### src/rtl/stim_pkg.sv
// Shared opcodes, masks, FSM state type and the LFSR step function for the
// RV32I instruction stimulus generator.
package stim_pkg;

  localparam logic [6:0]  OPC_OP_IMM        = 7'b0010011;
  localparam logic [6:0]  OPC_LOAD          = 7'b0000011;
  localparam logic [31:0] LFSR_MASK         = 32'h80200003;
  localparam logic [11:0] SHIFT_IMM_MASK_SR = 12'h41F;
  localparam logic [11:0] SHIFT_IMM_MASK_SL = 12'h01F;

  typedef enum logic [1:0] {
    WARMUP = 2'd0,
    RUN    = 2'd1,
    DONE   = 2'd2
  } stim_state_e;

  // Right-shifting Galois form of x^32+x^22+x^2+x+1.
  function automatic logic [31:0] lfsr_step(input logic [31:0] s);
    lfsr_step = s[0] ? ((s >> 1) ^ LFSR_MASK) : (s >> 1);
  endfunction

endpackage

### src/rtl/stim_lfsr32.sv
// 32-bit Galois LFSR; reset loads the seed (zero seed replaced by 1), step
// advances one position.
module stim_lfsr32
  import stim_pkg::*;
#(
  parameter logic [31:0] SEED = 32'h000003FA
) (
  input  logic        clk,
  input  logic        reset_n,
  input  logic        step,
  output logic [31:0] state
);

  localparam logic [31:0] SEED_EFF = (SEED == 32'd0) ? 32'h00000001 : SEED;

  always_ff @(posedge clk or negedge reset_n) begin
    if (!reset_n) begin
      state <= SEED_EFF;
    end else if (step) begin
      state <= lfsr_step(state);
    end
  end

endmodule

### src/rtl/alu_instr_stim_gen.sv
// Seeded RV32I OP-IMM instruction source with valid/ready handshake, NOP
// warm-up and instruction budget. Define STIM_LOAD_MIX_EN to mix in LB/LBU.
module alu_instr_stim_gen
  import stim_pkg::*;
#(
  parameter logic [31:0] SEED          = 32'h000003FA,
  parameter int unsigned WARMUP_CYCLES = 3,
  parameter int unsigned NUM_INSTRS    = 100,
  parameter logic [31:0] NOP_WORD      = 32'h00000013
) (
  input  logic        clk,
  input  logic        reset_n,
  input  logic        enable,
  output logic        out_valid,
  input  logic        out_ready,
  output logic [31:0] instr,
  output logic        is_random,
  output logic [31:0] issued_count,
  output logic        done
);

  localparam logic [31:0] WARM_LIM   = WARMUP_CYCLES;
  localparam logic [31:0] INSTR_LIM  = NUM_INSTRS;

  stim_state_e state_q;
  logic        vld_p0;
  logic [31:0] warm_cnt_q;
  logic [31:0] warm_cnt_nxt;
  logic [31:0] lfsr_s;
  logic [31:0] rand_word;
  logic [11:0] imm;
  logic [2:0]  funct3;
  logic [6:0]  opcode;
  logic        xfer;
  logic        unused_lfsr_bits;

  assign xfer      = vld_p0 && out_ready;
  assign out_valid = vld_p0;
  assign is_random = (state_q == RUN);
  assign done      = (state_q == DONE);
  assign instr     = is_random ? rand_word : NOP_WORD;

  // Counter saturates at the limit so a late enable still finds a match.
  assign warm_cnt_nxt = warm_cnt_q +
                        ((xfer && (warm_cnt_q != WARM_LIM)) ? 32'd1 : 32'd0);

  stim_lfsr32 #(
    .SEED(SEED)
  ) u_lfsr (
    .clk    (clk),
    .reset_n(reset_n),
    .step   (is_random && xfer),
    .state  (lfsr_s)
  );

  // Control: handshake valid, phase FSM, counters.
  always_ff @(posedge clk or negedge reset_n) begin
    if (!reset_n) begin
      state_q      <= WARMUP;
      vld_p0       <= 1'b0;
      warm_cnt_q   <= 32'd0;
      issued_count <= 32'd0;
    end else begin
      vld_p0 <= 1'b1;
      case (state_q)
        WARMUP: begin
          warm_cnt_q <= warm_cnt_nxt;
          if (enable && (warm_cnt_nxt == WARM_LIM)) begin
            state_q <= RUN;
          end
        end
        RUN: begin
          if (xfer) begin
            issued_count <= issued_count + 32'd1;
            if ((INSTR_LIM != 32'd0) && (issued_count + 32'd1 == INSTR_LIM)) begin
              state_q <= DONE;
            end
          end
        end
        DONE: begin
          state_q <= DONE;
        end
        default: begin
          state_q <= WARMUP;
        end
      endcase
    end
  end

  // Decode: LFSR state to instruction word, combinational.
  always_comb begin
    imm    = lfsr_s[31:20];
    funct3 = lfsr_s[14:12];
    opcode = OPC_OP_IMM;
    if (funct3 == 3'd5) begin
      imm = imm & SHIFT_IMM_MASK_SR;
    end else if (funct3 == 3'd1) begin
      imm = imm & SHIFT_IMM_MASK_SL;
    end
`ifdef STIM_LOAD_MIX_EN
    if (lfsr_s[1:0] == 2'b00) begin
      opcode = OPC_LOAD;
      funct3 = lfsr_s[14:12] & 3'b100;
      imm    = lfsr_s[31:20];
    end
`endif
    rand_word = {imm, lfsr_s[19:15], funct3, lfsr_s[11:7], opcode};
  end

  assign unused_lfsr_bits = ^lfsr_s[6:0];

endmodule
### config.mk
export PLATFORM = asap7
export DESIGN_NAME = alu_instr_stim_gen
export DESIGN_NICKNAME = d
export VERILOG_FILES = /design/src/rtl/stim_pkg.sv /design/src/rtl/stim_lfsr32.sv /design/src/rtl/alu_instr_stim_gen.sv
export SDC_FILE = /design/constraint.sdc
export NUM_CORES = 1
export LEC_CHECK = 0
export ABC_AREA = 1
export BUFFER_PORTS_ARGS = -buffer_cell BUFx4_ASAP7_75t_R
export CORE_MARGIN = 1
export CORE_UTILIZATION = 61
export CORNER = TC
export CTS_BUF_LIST = BUFx16f_ASAP7_75t_R
export CTS_CLUSTER_SIZE = 12
export DETAILED_ROUTE_END_ITERATION = 6
export PLACE_DENSITY = 0.95
export SLEW_MARGIN = 10
export SYNTH_ARGS = -nofsm -noshare
export SYNTH_HDL_FRONTEND = slang
export SYNTH_SLANG_ARGS = --single-unit
### constraint.sdc
# times in ps, capacitances in fF
create_clock -name clk -period 920 [get_ports clk]
set_input_delay 92 -clock clk [delete_from_list [all_inputs] [get_ports clk]]
set_output_delay 92 -clock clk [all_outputs]
set_load 2 [all_outputs]
==> results of run 1 <==
-- routing by layer --
| metal | GRT usage | vias to the layer above |
|---|---|---|
| M1 | - | 2564 |
| M2 | 0.2302 | 3623 |
| M7 | 0 | - |
| M6 | 0 | 0 |
| M4 | 0.01768 | 59 |
| M5 | 0.03103 | 0 |
| M3 | 0.2202 | 404 |
-- state kept, by name, summed over array words and instances (netlist names) --
| register | flops |
|---|---|
| issued_count | 32 |
| u_lfsr.state | 32 |
| warm_cnt_q | 32 |
| state_q | 2 |
| out_valid | 1 |
-- final cells by class --
class | instances | area [sq um]
tap | 92 | 2.683
tie | 107 | 4.680
sequential | 99 | 37.53
multi-input combinational | 504 | 51.39
clock buffer | 9 | 2.887
clock inverter | 7 | 0.5395
timing repair buffer | 66 | 6.692
fill | 722 | 44.50
inverter | 117 | 5.365
-- report_power, final --
group          total [mW]  switching (mW)  internal (mW)
Sequential         0.0930         0.00812         0.0849
Combinational      0.0408          0.0265         0.0141
Clock               0.122          0.0520         0.0702
Total               0.256          0.0867          0.169
-- path summary, 6_finish.rpt --
check / startpoint / endpoint / slack [ps] / cells after the start
min: reset_n / u_lfsr.state[20] / 53 / 1
max: out_ready / issued_count[8] / 355 / 9
min reg2reg: issued_count[1] / issued_count[1] / 64 / 1
max reg2reg: out_valid / issued_count[8] / 364 / 7
max in group asynchronous: reset_n / u_lfsr.state[4] / 682 / 2
min in group clk: issued_count[1] / issued_count[1] / 64 / 1
-- stage by stage --
stage          utilization  cells  hold WS, ps  power, mW  setup WS [ps]
6_report            0.7152   1001        53.00     0.2560          354.7
5_1_grt             0.7152   1001        58.03     0.2628          340.1
4_1_cts             0.7152   1001        61.00     0.2562          361.3
3_5_place_dp        0.6933    985        63.54     0.1347          313.1
3_3_place_gp        0.6933    985        63.20     0.1340          327.1
2_1_floorplan            -    867        60.86     0.1323          541.3
-- logic make-up (layout without fill, tap and decap cells) --
kind of cell	count (synthesis)	after routing	share of synthesized area
AO/OA/AOI/OAI	122	122	0.1210
XOR/XNOR	41	41	0.06729
buffers and inverters	157	199	0.08908
flip-flops	99	99	0.3841
other	2	107	0.0008953
AND/OR/NAND/NOR	341	341	0.3377
-- cell usage in the layout, fill, tap and decap left out --
master and instances:
AND4x2 1, AND2x2 16, TIEHIx1 103, INVx1 109, TIELOx1 4, AND3x1 75, XOR2x2 41, OR5x1 2
NOR2x2 2, DFFASRHQNx1 99, OR3x1 4, NOR3x1 10, INVx11 1, OR2x2 1, BUFx16f 9, INVx3 1
NAND3x2 3, AND5x1 1, BUFx3 3, OA21x2 15, OR4x1 4, NAND2x2 5, INVx5 2, BUFx4 63
OA211x2 1, NAND2x1 89, INVx4 1, NAND3x1 13, OAI21x1 18, AND4x1 6, NOR3x2 1, NOR2x1 108
AO21x1 75, AOI21x1 13, INVx2 10
==> results.py, run 1 <==
metrics = {
    "clocking": {
        "cts_setup_buffers": 0,
        "ctsResizeCount": 0,
        "cts_tree": "built",
        "hold_buffers": 0,
        "clk_path_buf_depth": 2,
        "path_clk_slew_ps": 14,
        "htreeDepth": 3,
        "cts_made_buffers": 9,
        "clk_latency_ps": 49,
        "cts-root-buf": "BUFx16f",
        "cts_sinks": 99,
    },
    "place": {
        "port_buffers": 63,
        "place.gp.congestion": 0.5653,
        "hpwl_um": 1278,
        "placed_area_sq_um": 108.3,
    },
    "sta": {
        "fin_crit_sh": 0.6145,
        "fin_crit_ps": 565.3,
        "worstMarginPinSlew_ps": 231.1,
        "finClkSkew_ps": 4.035,
        "setup_tns_ps": 0,
        "finalSetupViolations": 0,
        "slew_viol_final": 0,
        "max_freq_ghz": 1.769,
        "hold_viol_final": 0,
        "rsz0062_at_grt": "no",
        "relSlewSlack": 0.2777,
    },
    "drt": {
        "drt-pass1-iter-count": 3,
        "routed.top_layer": "M5",
        "drt_wl_total_um": 1759,
        "drtIter0Drc": 179,
        "dr_wl_m4_um": 159,
        "via_count": 6650,
        "ant_nets": 0,
        "routedLengthm2_um": 607,
        "avgRoutedWirePerCell_um": 1.757,
        "via_per_inst": 6.643,
        "post-route-drc-count": 0,
        "wl_m3_um": 940,
    },
    "outcome": {
        "status": "complete, no violations",
    },
    "worst_setup_path": {
        "crit_chain": "BUFx4, INVx1, NOR2x1, AND2x2, INVx2, NOR2x1, NAND2x1, NOR2x1, XOR2x2",
        "crit_buf_inv": 3,
        "cpPeakStageDelay_ps": 131,
        "arrival_ps": 594,
        "worstSetupEndpointType": "flip-flop",
        "cp_data_required_time_ps": 948,
        "cp_common_cell": "NOR2x1",
        "critPathMaxFanout": 51,
        "worstSetupStartpointType": "primary input",
        "critPathTopFamily": "simple AND/OR/NAND/NOR gates",
        "cpMaxStageDelayCell": "INVx2",
        "criticalPathCategory": "primary input to flip-flop",
    },
    "cells_and_area": {
        "design_area_sq_um": 111.8,
        "n_antenna_cell": 0,
        "area_growth_pct": 14.38,
        "drive_above_1_share": 0.1936,
        "fin_nets": 908,
    },
    "floorplan": {
        "core_area_sq_um": 156.3,
        "ios": 71,
        "die_w_um": 14.66,
        "die_h_um": 14.66,
        "die_area_sq_um": 214.8,
        "start_util": 0.6253,
        "rows": 46,
    },
    "power": {
        "max-vdd-ir-drop_v": 0.001117,
        "p_leak_nw": 96.22,
        "power_density_mw_per_mm2": 2290,
    },
    "logic_synthesis": {
        "yosys_register_bits": 99,
        "syn_area_sq_um": 97.72,
        "syn_inst": 762,
        "synth-seq-area-share": 0.3841,
        "synth_most_common_cell": "INVx1",
        "ys_types": 32,
        "synth-async-reset-ratio": 1.000,
        "synth_flop_cell": "DFFASRHQNx1",
        "synth_top_cell_area_share": 0.3841,
        "synth_top_area_cell": "DFFASRHQNx1",
        "synth_area_per_cell_sq_um": 0.1282,
        "synthTopCellsByCount": "INVx1, NOR2x1, DFFASRHQNx1, NAND2x1",
        "ys.warnings.count": 1,
        "synth_area_leaders": "DFFASRHQNx1, NOR2x1, NAND2x1, XOR2x2, AND3x1",
    },
    "min_path": {
        "min_path_type": "primary input to async pin",
    },
    "global_route": {
        "grt-ovfl-total": 0,
        "grt_pass1_wl_um": 2868,
        "grt_max_degree": 62,
        "track_usage": 0.1026,
        "grt_pass1_vias": 6191,
    },
    "flow_run": {
        "drv_cap": 0,
    },
}
Power figures use the tool's default switching activity.
==> inputs of run 2 (changes only) <==
CORE_UTILIZATION = 55   (was 61)
PLACE_DENSITY = 0.91   (was 0.95)
clock period = 513 ps   (was 920 ps; I/O delays follow)
==> run 2 against run 1 <==
  * Combinational power increased by 86%
  * Power increased by 80%
  * Critical endpoint is now state_q[0]
  * Sequential share of layout area decreased by 0.27 points
  * Clock skew increased by 1.9 ps
  * Non-clock buffer count increased by 6
  * Die area increased by 9.4%
==> results.py, run 2 (synthesis gave the netlist of run 1 again) <==
metrics = {
    "drt": {
        "routedLengthm2_um": 640,
        "drt-pass1-iter-count": 4,
        "avgRoutedWirePerCell_um": 1.731,
        "wl_m3_um": 901,
        "drt_wl_total_um": 1753,
        "via_per_inst": 6.608,
        "via_count": 6694,
        "drtIter0Drc": 240,
        "ant_nets": 0,
        "dr_wl_m4_um": 161,
        "post-route-drc-count": 0,
    },
    "power": {
        "p_sw_mw": 0.1563,
        "clockPowerShare": 0.476,
        "power_density_mw_per_mm2": 4086,
        "max-vdd-ir-drop_v": 0.002329,
        "seqPwrFrac": 0.359,
        "p_comb_frac": 0.165,
        "p_leak_nw": 97.16,
        "power.internal_mw": 0.3040,
        "sw_frac_of_total": 0.3394,
        "total_power_mw": 0.4603,
    },
    "clocking": {
        "cts_setup_buffers": 0,
        "cts_tree": "built",
        "cts_made_buffers": 9,
        "cts-root-buf": "BUFx16f",
        "htreeDepth": 3,
        "clk_latency_ps": 50,
        "cts_sinks": 99,
        "hold_buffers": 0,
        "ctsResizeCount": 0,
        "clk_path_buf_depth": 2,
        "path_clk_slew_ps": 13,
    },
    "place": {
        "hpwl_um": 1299,
        "dp.cells": 997,
        "placed_area_sq_um": 109.0,
        "place.gp.congestion": 0.5779,
        "port_buffers": 63,
        "dp_worst_setup_slack_ps": 85.63,
    },
    "worst_setup_path": {
        "critPathTopFamily": "simple AND/OR/NAND/NOR gates",
        "r2r-end": "state_q[0]",
        "worstSetupEndpointType": "flip-flop",
        "cp_common_cell": "NAND2x1",
        "cp_data_required_time_ps": 542,
        "criticalPathCategory": "flip-flop to flip-flop",
        "reg2reg_slack_ps": 83,
        "critPathMaxFanout": 6,
        "cpPeakStageDelay_ps": 88,
        "crit_chain": "BUFx3, NOR2x2, NAND2x1, NOR2x1, NAND2x1, OAI21x1, NOR3x1, NAND2x2, XOR2x2, NOR2x1, AND3x1, NAND2x1, OAI21x1",
        "crit_buf_inv": 1,
        "r2r_cells": 13,
        "arrival_ps": 459,
        "rr_startpoint": "warm_cnt_q[0]",
        "worstSetupStartpointType": "flip-flop",
        "cpMaxStageDelayCell": "DFFASRHQNx1",
    },
    "cells_and_area": {
        "area_growth_pct": 15.29,
        "reg_top3": "issued_count x32, u_lfsr.state x32, warm_cnt_q x32",
        "layout_common_cells": "INVx1, NOR2x1, TIEHIx1",
        "n_antenna_cell": 0,
        "register_area_sq_um": 37.53,
        "fin_nets": 914,
        "mostFrequentLayoutCell": "INVx1",
        "design_area_sq_um": 112.7,
        "multiInputGateArea_sq_um": 51.39,
        "fillerInstances": 860,
        "drive_above_1_share": 0.1978,
        "final_cells": 1013,
        "final_core_util": 0.6410,
    },
    "flow_run": {
        "drv_cap": 0,
    },
    "sta": {
        "hold_slack_ps": 34.73,
        "finalSetupViolations": 0,
        "finClkSkew_ps": 5.934,
        "rsz0062_at_grt": "no",
        "setup_tns_ps": 0,
        "hold_viol_final": 0,
        "max_freq_ghz": 2.324,
        "relSlewSlack": 0.3492,
        "slew_viol_final": 0,
        "worstMarginPinSlew_ps": 208.2,
        "fin_crit_sh": 0.8386,
        "fin_ws_ps": 82.78,
        "fin_crit_ps": 430.2,
    },
    "global_route": {
        "grt_pass1_vias": 6106,
        "grt-ovfl-total": 0,
        "grt_max_degree": 79,
        "track_usage": 0.09374,
        "grt_pass1_wl_um": 2886,
    },
    "floorplan": {
        "rows": 49,
        "die_h_um": 15.33,
        "ios": 71,
        "core_area_sq_um": 175.7,
        "die_area_sq_um": 235.0,
        "start_util": 0.5560,
        "die_w_um": 15.33,
    },
    "min_path": {
        "min_path_type": "primary input to async pin",
    },
    "outcome": {
        "status": "complete, no violations",
    },
}
## run 2: changes by cell type in the layout (fill, tap and decap cells not counted)
cell | before | now
BUFx3 | 3 | 9
CKINVDCx5p33 | 0 | 1
INVx1 | 109 | 110
INVx2 | 10 | 8
INVx3 | 1 | 3
INVx5 | 2 | 0
## run 2: area by class of cell
cell class                      instances  area share
Multi-Input combinational cell        504      0.4562
Sequential cell                        99      0.3331
Timing Repair Buffer                   72     0.06406
Inverter                              117     0.04763
Tie cell                              107     0.04154
Clock buffer                            9     0.02562
Tap cell                               98     0.02537
Clock inverter                          7    0.006471
## run 2: worst max-delay path by stage
| stage | depth (start not counted) | end | slack (ps) | startpoint |
|---|---|---|---|---|
| floorplan | 15 | state_q[0] | 134 | warm_cnt_q[1] |
| global placement | 13 | state_q[0] | 93 | warm_cnt_q[0] |
| detailed placement | 13 | state_q[0] | 86 | warm_cnt_q[0] |
| CTS | 13 | state_q[0] | 85 | warm_cnt_q[0] |
| global route | 13 | state_q[0] | 67 | warm_cnt_q[0] |
| finish | 13 | state_q[0] | 83 | warm_cnt_q[0] |
## run 2: power groups by stage
stage / clock network, mW / registers [mW] / logic, mW
global placement: 0 / 0.168 / 0.0739
floorplan: 0 / 0.161 / 0.0762
finish: 0.219 / 0.165 / 0.0759
CTS: 0.221 / 0.165 / 0.0751
global route: 0.228 / 0.165 / 0.0798
detailed placement: 0 / 0.168 / 0.0745
## run 2: routing by layer
layer  up-vias  share of wire  global-route usage
M7           -              0                   0
M6           0              0                   0
M5           0          0.028             0.02117
M4          62          0.092             0.02088
M3         394           0.51              0.1894
M2        3663           0.37              0.2269
M1        2575              -                   -
==> inputs of run 3 (changes only) <==
CORE_UTILIZATION = 60   (was 55)
PLACE_DENSITY = 0.94   (was 0.91)
clock period = 400 ps   (was 513 ps; I/O delays follow)
==> run 3 against run 2 <==
  * Power grew 32%
  * Critical endpoint unchanged
  * Combinational power grew 54%
  * Non-clock buffer count is 39 higher
  * Critical path type unchanged
  * Sequential share of layout area is 1.1 points lower
  * Cell count up 3.3%
==> results.py, run 3 (synthesis gave the netlist of run 1 again) <==
metrics = {
    "clocking": {
        "path_clk_slew_ps": 13,
        "cts_made_buffers": 9,
        "hold_buffers": 0,
        "htreeDepth": 3,
        "clk_latency_ps": 49,
        "cts-root-buf": "BUFx16f",
        "cts_tree": "built",
        "clk_path_buf_depth": 2,
        "cts_sinks": 99,
    },
    "drt": {
        "via_per_inst": 6.626,
        "avgRoutedWirePerCell_um": 1.758,
        "drtIter0Drc": 192,
        "post-route-drc-count": 0,
        "drt-pass1-iter-count": 4,
        "via_count": 6931,
        "drt_wl_total_um": 1839,
        "ant_nets": 0,
    },
    "power": {
        "max-vdd-ir-drop_v": 0.003888,
        "seqPwrFrac": 0.335,
        "p_leak_nw": 105.6,
        "sw_frac_of_total": 0.3407,
        "clockPowerShare": 0.473,
        "total_power_mw": 0.6089,
        "p_comb_frac": 0.193,
        "power_density_mw_per_mm2": 5223,
        "p_sw_mw": 0.2075,
        "power.internal_mw": 0.4013,
    },
    "worst_setup_path": {
        "cpPeakStageDelay_ps": 60,
        "critPathMaxFanout": 6,
        "arrival_ps": 412,
        "r2r-end": "state_q[0]",
        "reg2reg_slack_ps": 17,
        "worstSetupEndpointType": "flip-flop",
        "criticalPathCategory": "flip-flop to flip-flop",
        "cp_common_cell": "NAND2x1",
        "cpMaxStageDelayCell": "DFFASRHQNx1",
        "cp_data_required_time_ps": 429,
        "worstSetupStartpointType": "flip-flop",
        "r2r_cells": 14,
        "rr_startpoint": "warm_cnt_q[0]",
        "crit_chain": "BUFx6f, NOR2x2, NAND2x1, NOR2x1, NAND2x1, OAI21x1, NOR3x1, BUFx6f, AO21x1, NAND2x1, NAND2x1, NOR3x1, NAND3x1, OAI21x1",
    },
    "place": {
        "hpwl_um": 1380,
        "placed_area_sq_um": 111.7,
        "port_buffers": 63,
        "place.gp.congestion": 0.6098,
        "dp.cells": 1022,
    },
    "sta": {
        "fin_crit_ps": 383.1,
        "worstMarginPinSlew_ps": 204.8,
        "finClkSkew_ps": 4.435,
        "fin_crit_sh": 0.9578,
        "relSlewSlack": 0.3600,
        "max_freq_ghz": 2.610,
        "finalSetupViolations": 0,
        "hold_viol_final": 0,
        "setup_tns_ps": 0,
        "rsz0062_at_grt": "no",
        "slew_viol_final": 0,
    },
    "cells_and_area": {
        "design_area_sq_um": 116.6,
        "reg_top3": "issued_count x32, u_lfsr.state x32, warm_cnt_q x32",
        "n_antenna_cell": 0,
        "fillerInstances": 701,
        "fin_nets": 953,
        "final_core_util": 0.7397,
        "final_cells": 1046,
        "layout_common_cells": "INVx1, NOR2x1, TIEHIx1",
        "mostFrequentLayoutCell": "INVx1",
        "area_growth_pct": 19.31,
        "drive_above_1_share": 0.2338,
    },
    "global_route": {
        "grt-ovfl-total": 0,
        "grt_pass1_vias": 6440,
        "track_usage": 0.1071,
        "grt_pass1_wl_um": 3002,
        "grt_max_degree": 78,
    },
    "floorplan": {
        "die_area_sq_um": 217.9,
        "ios": 71,
        "start_util": 0.6200,
        "rows": 46,
        "die_h_um": 14.76,
        "die_w_um": 14.76,
        "core_area_sq_um": 157.6,
    },
    "flow_run": {
        "drv_cap": 0,
    },
    "min_path": {
        "min_path_type": "primary input to async pin",
    },
    "outcome": {
        "status": "complete, no violations",
    },
}
[run 3: worst max path at each step]
stage | start | to | slack (ps) | cells after the start
2_1_floorplan | warm_cnt_q[1] | state_q[0] | 21 | 15
4_1_cts | issued_count[13] | state_q[1] | 7 | 13
3_5_place_dp | warm_cnt_q[0] | state_q[0] | 11 | 13
6_report | warm_cnt_q[0] | state_q[0] | 17 | 14
5_1_grt | warm_cnt_q[0] | state_q[0] | 1 | 15
3_3_place_gp | issued_count[1] | state_q[1] | 18 | 15
[run 3: stage by stage]
step / hold slack, ps / setup slack, ps
6_report: 20.33 / 16.87
5_1_grt: 22.11 / 1.078
4_1_cts: 26.54 / 7.010
3_5_place_dp: 63.91 / 10.92
3_3_place_gp: 62.77 / 18.13
2_1_floorplan: 13.33 / 21.27
[run 3: layer usage]
metal / vias up / GRT usage / wire length, um
M3: 434 / 0.2325 / 996
M1: 2652 / - / -
M2: 3772 / 0.2337 / 590
M4: 73 / 0.02453 / 190
M5: 0 / 0.02998 / 61
M6: 0 / 0 / 0
M7: - / 0 / 0
[run 3: area by class of cell]
class	count	area, sq um	area share
multi-input cells	504	51.54	0.4421
flip-flops and latches	99	37.53	0.3219
repair buffers	111	10.83	0.09292
inverters	117	5.380	0.04615
tie cells	107	4.680	0.04014
clock buffers	9	2.887	0.02476
well taps	92	2.683	0.02301
clock inverters	7	1.050	0.009004
[run 3: repair_timing]
| action | 4_1_cts | 5_1_grt |
|---|---|---|
| setup buffers | 0 | 8 |
| resized for setup | 0 | 4 |
| setup endpoints to repair | 0 | 2 |
[run 3: power by group through the flow]
stage	Sequential, mW	Combinational, mW	Clock [mW]
finish	0.204	0.117	0.288
global route	0.205	0.124	0.300
CTS	0.204	0.114	0.289
detailed placement	0.208	0.113	0
global placement	0.207	0.112	0
floorplan	0.206	0.0978	0
[run 3: worst max-delay path, delay by kind of cell (launching register included)]
family                 cells  cell delay, ps
buffers and inverters      2              58
AOI/OAI and AO/OA          3              79
DFF                        1              60
and+or+nand+nor            9             163
